--- src/rtl/parity_pkg.sv ---
// rtl/parity_pkg.sv - shared FSM states and parity-mode constants for the parity serial link
// Purpose: types and constants common to the parity receiver and the parity transmitter.
// Ports: none (package).
package parity_pkg;

  typedef enum logic [1:0] {
    IDLE   = 2'd0,
    DATA   = 2'd1,
    PARITY = 2'd2,
    STOP   = 2'd3
  } state_e;

  localparam logic PAR_ODD  = 1'b1;
  localparam logic PAR_EVEN = 1'b0;

endpackage

--- src/rtl/parity_acc.sv ---
// rtl/parity_acc.sv - running XOR accumulator with clear and enable
// Purpose: accumulates the XOR of the bits presented while en=1.
// Ports:
//   clk   in  clock, rising edge
//   rst_n in  synchronous active-low reset, clears acc
//   clr   in  clear acc to 0 (wins over en)
//   en    in  fold din into acc
//   din   in  bit to accumulate
//   acc   out running XOR
module parity_acc (
  input  logic clk,
  input  logic rst_n,
  input  logic clr,
  input  logic en,
  input  logic din,
  output logic acc
);

  logic acc_q;
  logic acc_d;

  always_comb begin
    acc_d = acc_q;
    if (clr) begin
      acc_d = 1'b0;
    end else if (en) begin
      acc_d = acc_q ^ din;
    end
  end

  always_ff @(posedge clk) begin
    if (!rst_n) begin
      acc_q <= 1'b0;
    end else begin
      acc_q <= acc_d;
    end
  end

  assign acc = acc_q;

endmodule

--- src/rtl/parity_serial_rx.sv ---
// rtl/parity_serial_rx.sv - parity-framed serial receiver with one-entry valid/ready output buffer
// Purpose: deserializes start, DATA_W data bits (LSB first), parity and stop bits sampled on
// bit_en strobes, checks parity and stop bit, and holds the word with its error flags.
// Ports:
//   clk     in   clock, rising edge
//   rst_n   in   synchronous active-low reset
//   bit_en  in   bit strobe, sdi sampled only when 1
//   sdi     in   serial data, idle high
//   data    out  received word, valid while valid=1
//   par_err out  parity mismatch for data
//   frm_err out  stop bit was 0 for data
//   valid   out  output buffer occupied
//   ready   in   consumer accepts when valid && ready
//   ovr     out  one-cycle pulse: completed frame dropped because buffer was full
module parity_serial_rx
  import parity_pkg::*;
#(
  parameter int DATA_W = 8,
  parameter bit ODD    = 1'b1
) (
  input  logic              clk,
  input  logic              rst_n,
  input  logic              bit_en,
  input  logic              sdi,
  output logic [DATA_W-1:0] data,
  output logic              par_err,
  output logic              frm_err,
  output logic              valid,
  input  logic              ready,
  output logic              ovr
);

  localparam int CNT_W = $clog2(DATA_W + 1);

  state_e              state_q, state_d;
  logic [CNT_W-1:0]    cnt_q, cnt_d;
  logic [DATA_W-1:0]   shift_q, shift_d;
  logic [DATA_W-1:0]   data_q, data_d;
  logic                par_err_q, par_err_d;
  logic                frm_err_q, frm_err_d;
  logic                valid_q, valid_d;
  logic                ovr_q, ovr_d;

  logic                acc_clr;
  logic                acc_en;
  logic                acc;
  logic                complete;

  parity_acc u_acc (
    .clk   (clk),
    .rst_n (rst_n),
    .clr   (acc_clr),
    .en    (acc_en),
    .din   (sdi),
    .acc   (acc)
  );

  // Frame FSM: only strobed cycles advance.
  always_comb begin
    state_d  = state_q;
    cnt_d    = cnt_q;
    shift_d  = shift_q;
    acc_clr  = 1'b0;
    acc_en   = 1'b0;
    complete = 1'b0;
    if (bit_en) begin
      case (state_q)
        IDLE: begin
          if (!sdi) begin
            state_d = DATA;
            cnt_d   = '0;
            acc_clr = 1'b1;
          end
        end
        DATA: begin
          for (int i = 0; i < DATA_W; i++) begin
            if (cnt_q == CNT_W'(i)) begin
              shift_d[i] = sdi;
            end
          end
          acc_en = 1'b1;
          cnt_d  = cnt_q + 1'b1;
          if (cnt_q == CNT_W'(DATA_W - 1)) begin
            state_d = PARITY;
          end
        end
        PARITY: begin
          acc_en  = 1'b1;
          state_d = STOP;
        end
        STOP: begin
          complete = 1'b1;
          state_d  = IDLE;
        end
        default: state_d = IDLE;
      endcase
    end
  end

  // Output buffer: a completion may load in the same edge the old word is taken.
  always_comb begin
    data_d    = data_q;
    par_err_d = par_err_q;
    frm_err_d = frm_err_q;
    valid_d   = valid_q;
    ovr_d     = 1'b0;
    if (valid_q && ready) begin
      valid_d = 1'b0;
    end
    if (complete) begin
      if (!valid_q || ready) begin
        data_d    = shift_q;
        par_err_d = (acc != ODD);
        frm_err_d = !sdi;
        valid_d   = 1'b1;
      end else begin
        ovr_d = 1'b1;
      end
    end
  end

  always_ff @(posedge clk) begin
    if (!rst_n) begin
      state_q   <= IDLE;
      cnt_q     <= '0;
      shift_q   <= '0;
      data_q    <= '0;
      par_err_q <= 1'b0;
      frm_err_q <= 1'b0;
      valid_q   <= 1'b0;
      ovr_q     <= 1'b0;
    end else begin
      state_q   <= state_d;
      cnt_q     <= cnt_d;
      shift_q   <= shift_d;
      data_q    <= data_d;
      par_err_q <= par_err_d;
      frm_err_q <= frm_err_d;
      valid_q   <= valid_d;
      ovr_q     <= ovr_d;
    end
  end

  assign data    = data_q;
  assign par_err = par_err_q;
  assign frm_err = frm_err_q;
  assign valid   = valid_q;
  assign ovr     = ovr_q;

endmodule

--- config.mk ---
export PLATFORM = asap7
export DESIGN_NAME = parity_serial_rx
export DESIGN_NICKNAME = d
export VERILOG_FILES = /design/src/rtl/parity_pkg.sv /design/src/rtl/parity_acc.sv /design/src/rtl/parity_serial_rx.sv
export SDC_FILE = /design/constraint.sdc
export NUM_CORES = 1
export LEC_CHECK = 0
export BUFFER_PORTS_ARGS = -buffer_cell BUFx4_ASAP7_75t_R
export CAP_MARGIN = 20
export CORE_MARGIN = 1.5
export CORE_UTILIZATION = 35
export CORNER = TC
export CTS_CLUSTER_DIAMETER = 50
export DETAILED_ROUTE_END_ITERATION = 10
export PLACE_DENSITY = 0.56
export RECOVER_POWER = 100
export REMOVE_ABC_BUFFERS = 1
export SLEW_MARGIN = 20
export SYNTH_ARGS = -nofsm -noshare
export SYNTH_HDL_FRONTEND = slang
export SYNTH_HIERARCHICAL = 1
export SYNTH_MINIMUM_KEEP_SIZE = 0
export SYNTH_SLANG_ARGS = --single-unit
--- constraint.sdc ---
# times in ps, capacitances in fF
create_clock -name clk -period 290 [get_ports clk]
set_input_delay 29 -clock clk [delete_from_list [all_inputs] [get_ports clk]]
set_output_delay 29 -clock clk [all_outputs]
set_load 0.5 [all_outputs]
==> flow_summary.toml, run 1 <==
[worst_hold_path]
hold_class = "in -> reg"
hold_path_startpoint = "ready"

[logic_synthesis]
synth.top_cell.area_share_pct = 42.4
synthTopCellsByArea = "DFFHQNx1 (42%), OA211x2 (11%), NAND2x1 (9.0%)"
synth.most_common_cell = "INVx1"
synthFlopType = "DFFHQNx1"
synth_comb_area_leader = "simple AND/OR/NAND/NOR gates"
yosysSeqAreaShare_pct = 42.4
ys.warnings.count = 33
postSynthCellCount = 149
syn_area_um2 = 18.6
synth_area_per_cell_um2 = 0.125
synthAdderAreaFrac_pct = 0
yosys.area.top_type = "DFFHQNx1"
synth_compound_area_share_pct = 19.3
synth.distinct_cells = 24
async_flop_share_pct = 0
synth_seq_cells = 27
yosys.area_share.simple_pct = 24.2
synth-xor-area-share_pct = 1.73
yosys-top-cells-count = "INVx1 (31), DFFHQNx1 (27), NAND2x1 (19)"

[critical_path]
cp-end-kind = "flip-flop"
worstSetupPathType = "reg -> reg"
crit_start = "state_q[1]"
cp_slowest_cell = "DFFHQNx1"
critPathRequiredTime_ps = 329
crit_family = "flip-flops"
critPathMaxFanout = 20
cp_cell_sequence = "OR4x1 > BUFx2 > NAND2x1 > OA211x2"
reg2reg_from = "state_q[1]"
path_buf_inv = 1
max_stage_delay_ps = 89
arrival_ps = 288
start_kind = "flip-flop"

[layout]
n_antenna_cell = 0
layout.nets = 169
area_growth_pct = 14.8
drive_gt1_share_pct = 33.1
stdcell_area_um2 = 21.3
instances_no_fill = 215

[clock_tree]
htree_num_levels = 1
clockBufferDepth = 2
post_cts_resized = 0
cts_tree = "done"
cts_setup_buffers = 0
clock_sinks = 27
cts_hold_buf = 0
cts.reportedPaths.clkPinSlew_ps = 43
cts_made_buffers = 3
clock_latency_ps = 50
cts_root_buffer = "BUFx2"

[die]
die_area_um2 = 106
fp-row-count = 26
ios = 17
die_w_um = 10.3
start_util_pct = 36.5
coreArea_um2 = 50.8
die_h_um = 10.3

[pwr]
peakVddDrop_uv = 1680
power_density_nw_per_um2 = 7970
p_leak_nw = 20.4

[placed_design]
placed_area_um2 = 21.0
dp_slack_ps = 59.8
place.port_buffers = 16
place_inst = 211
dp_hpwl_um = 223
place_congestion = 0.478

[grt]
grt_max_degree = 28
grt_pass1_wl_um = 494
grt_overflow_total = 0
grt_usage_pct = 3.48
grt_pass1_vias = 1159

[sta]
finalWorstSetupSlack_ps = 41.6
fin_worst_skew_ps = 4.35
finalCriticalPeriod_ps = 248
hold_viol_final = 0
worst_slew_pin_slew_ps = 86.2
rsz0062_at_grt = "false"
final-max-slew-violation-count = 0
slew_headroom_pct = 73.1
period_share_pct = 85.7
max_freq_ghz = 4.03
setup_tns_ps = 0
setup_viol = 0

[drt]
viasPerCell = 5.83
routed_wl_um = 295
m2_length_um = 125
dr_wl_m4_um = 17
drt-pass1-iter-count = 2
ant_nets = 0
m3_length_um = 141
highest_layer = "M5"
num_vias = 1254
drc = 0
drt-wirelength-per-cell_um = 1.37
drt_iter0_markers = 37

[run]
drv_cap = 0

[status]
status = "completed"
stage by stage:
step           hold WS [ps]  utilization (%)  power [mW]
2_1_floorplan          30.9                -       0.124
3_5_place_dp           66.6             41.4       0.129
6_report               7.62             41.9       0.170
3_3_place_gp           66.2             41.4       0.129
4_1_cts                6.71             42.0       0.171
5_1_grt                5.77             41.9       0.175
final timing paths:
check                     to  slack (ps)  cells past startpoint
setup / recovery     data[6]          42                      4
setup reg to reg     data[6]          42                      4
hold reg to reg   shift_q[6]          64                      2
hold / removal           ovr           8                      3
worst reg2reg max path, stage by stage, from the launching register on:
cell	delay, ps
DFFHQNx1	89
OR4x1	47
BUFx2	46
NAND2x1	26
OA211x2	29
where the power goes:
group / internal, mW / switching (mW)
Combinational: 0.00542 / 0.00727
Clock: 0.0142 / 0.0316
Sequential: 0.110 / 0.00104
metal layers:
layer  GRT usage (%)  vias to the layer above
M1                 -                      523
M2              7.39                      665
M3              6.91                       51
M4              1.15                       15
M5              1.42                        0
M6                 0                        0
M7                 0                        -
registers in the layout, summed over array words and instances (netlist names):
signal,flops
par_err,1
cnt_q,4
u_acc/acc,1
shift_q,8
frm_err,1
data,8
state_q,2
valid,1
ovr,1
cells in the final DEF (no fill, tap or decap):
master    instances
OR5x1             4
AO21x1            3
AOI21x1           1
OAI22x1           1
BUFx3             1
OR3x1             4
AO32x1            1
XOR2x2            2
AND4x1            3
OAI21x1           2
NAND2x1          19
NOR2x1            3
BUFx4            16
NAND3x1           1
AND2x2            4
OR2x2             1
BUFx2             6
OA21x2            6
DFFHQNx1         27
OA211x2          18
OR4x1             4
INVx1            31
AND3x1            5
area by class of cell:
cell class | instances | area [um^2]
Inverter | 31 | 1.36
Sequential cell | 27 | 7.87
Tap cell | 52 | 1.52
Multi-Input combinational cell | 82 | 8.40
Fill cell | 282 | 29.5
Clock buffer | 4 | 0.292
Timing Repair Buffer | 19 | 1.87
logic make-up (layout without fill, tap and decap cells):
family                    after synthesis  in the layout
AOI/OAI and AO/OA                      32             32
buffers and inverters                  40             54
and+or+nand+nor                        48             48
xor gates and xnor gates                2              2
DFF                                    27             27
(Power assumes the default switching activity.)
==> inputs of run 2 (changes only) <==
- CORE_UTILIZATION: 35 -> 57
- PLACE_DENSITY: 0.56 -> 0.82
==> flow_summary.toml, run 2 (synthesis results as in run 1) <==
[worst_hold_path]
whs_endpoint = "ovr"
hold_depth = 3
hold_class = "in -> reg"
hold_path_startpoint = "ready"

[die]
start_util_pct = 60.6
die_w_um = 8.71
coreArea_um2 = 30.6
die_h_um = 8.71
fp-row-count = 20
ios = 17
die_area_um2 = 75.8

[clock_tree]
cts_hold_buf = 0
cts_setup_buffers = 0
cts_tree = "done"
post_cts_resized = 0
clock_sinks = 27
clock_latency_ps = 52
cts.reportedPaths.clkPinSlew_ps = 45
cts_root_buffer = "BUFx2"
htree_num_levels = 1
clockBufferDepth = 2
cts_made_buffers = 3

[critical_path]
cp-end-kind = "flip-flop"
critPathRequiredTime_ps = 328
reg2reg_to = "data[4]"
critPathMaxFanout = 20
cp_slowest_cell = "DFFHQNx1"
r2r_cells = 4
arrival_ps = 289
worstSetupPathType = "reg -> reg"
path_buf_inv = 1
cp_cell_sequence = "OR4x1 > BUFx2 > NAND2x1 > OA211x2"
max_stage_delay_ps = 91
r2r_slack_ps = 39
crit_family = "flip-flops"
reg2reg_from = "state_q[0]"
start_kind = "flip-flop"

[sta]
hold_viol_final = 0
worst_slew_pin_slew_ps = 86.5
hold_ws_ps = 4.62
finalCriticalPeriod_ps = 251
setup_tns_ps = 0
period_share_pct = 86.6
rsz0062_at_grt = "false"
slew_headroom_pct = 73.0
fin_worst_skew_ps = 6.03
final-max-slew-violation-count = 0
max_freq_ghz = 3.98
setup_viol = 0

[placed_design]
placed_area_um2 = 20.6
place_congestion = 0.473
place.port_buffers = 16
place_inst = 198
dp_hpwl_um = 205

[layout]
final_cell_mix = "INVx1 (31), DFFHQNx1 (27), NAND2x1 (19)"
instances_no_fill = 202
final_common_cell = "INVx1"
drive_gt1_share_pct = 32.7
layout.nets = 168
n_antenna_cell = 0
stdcell_area_um2 = 20.9
area_growth_pct = 12.4
utilization_pct = 68.1

[drt]
drt-pass1-iter-count = 3
drt_iter0_markers = 36
ant_nets = 0
m2_length_um = 111
drt-wirelength-per-cell_um = 1.37
viasPerCell = 6.19
dr_wl_m4_um = 18
num_vias = 1250
routed_wl_um = 277
m3_length_um = 139
drc = 0

[grt]
grt_overflow_total = 0
grt_pass1_wl_um = 482
grt_pass1_vias = 1129
grt_usage_pct = 4.66
grt_max_degree = 28

[run]
drv_cap = 0

[pwr]
power.internal_mw = 0.130
p_comb_share_pct = 6.8
power_density_nw_per_um2 = 8100
p_sw_mw = 0.0394
p_sw_share_pct = 23.3
clkPwrFrac_pct = 26.9
peakVddDrop_uv = 4640
seqPwrFrac_pct = 66.3
p_leak_nw = 20.3

[status]
status = "completed"
[run 2: cell types whose count changed in the layout (fill, tap and decap cells not counted)]
cell / previous run / this run
BUFx3: 1 / 0
[run 2: power by group through the flow]
stage,combinational (mW),sequential (mW),clock (mW)
2_1_floorplan,0.00683,0.117,0
3_3_place_gp,0.0113,0.117,0
6_report,0.0115,0.112,0.0454
4_1_cts,0.0115,0.112,0.0454
3_5_place_dp,0.0115,0.117,0
5_1_grt,0.0121,0.112,0.0482
[run 2: tightest hold or removal path, delay by kind of cell]
family / cells / cell delay (ps)
buffers and inverters: 1 / 19
AND/OR/NAND/NOR: 2 / 29
[run 2: per-stage QoR]
stage | power, mW | setup WS, ps
4_1_cts | 0.169 | 53.9
2_1_floorplan | 0.124 | 30.4
6_report | 0.169 | 38.8
3_3_place_gp | 0.128 | 60.1
3_5_place_dp | 0.129 | 54.5
5_1_grt | 0.172 | 29.1
[run 2: area by class of cell]
cell class	count	area, um^2
repair buffers	18	1.78
clock buffers	4	0.292
well taps	40	1.17
inverters	31	1.36
fillers	171	9.75
multi-input cells	82	8.40
flip-flops and latches	27	7.87
[run 2: how the worst max path moves through the flow]
| stage | startpoint | depth (start not counted) | to |
|---|---|---|---|
| after floorplan | state_q[1] | 3 | data[0] |
| after global placement | state_q[0] | 4 | shift_q[7] |
| after detailed placement | state_q[0] | 4 | shift_q[7] |
| after CTS | state_q[0] | 4 | shift_q[7] |
| after global routing | state_q[0] | 4 | data[2] |
| final | state_q[0] | 4 | data[4] |
[run 2: layer usage]
metal,track usage [%],share of wire [%]
M5,1.46,2.2
M3,9.27,50
M6,0,0
M2,10.2,40
M4,1.70,6.5
M7,0,0
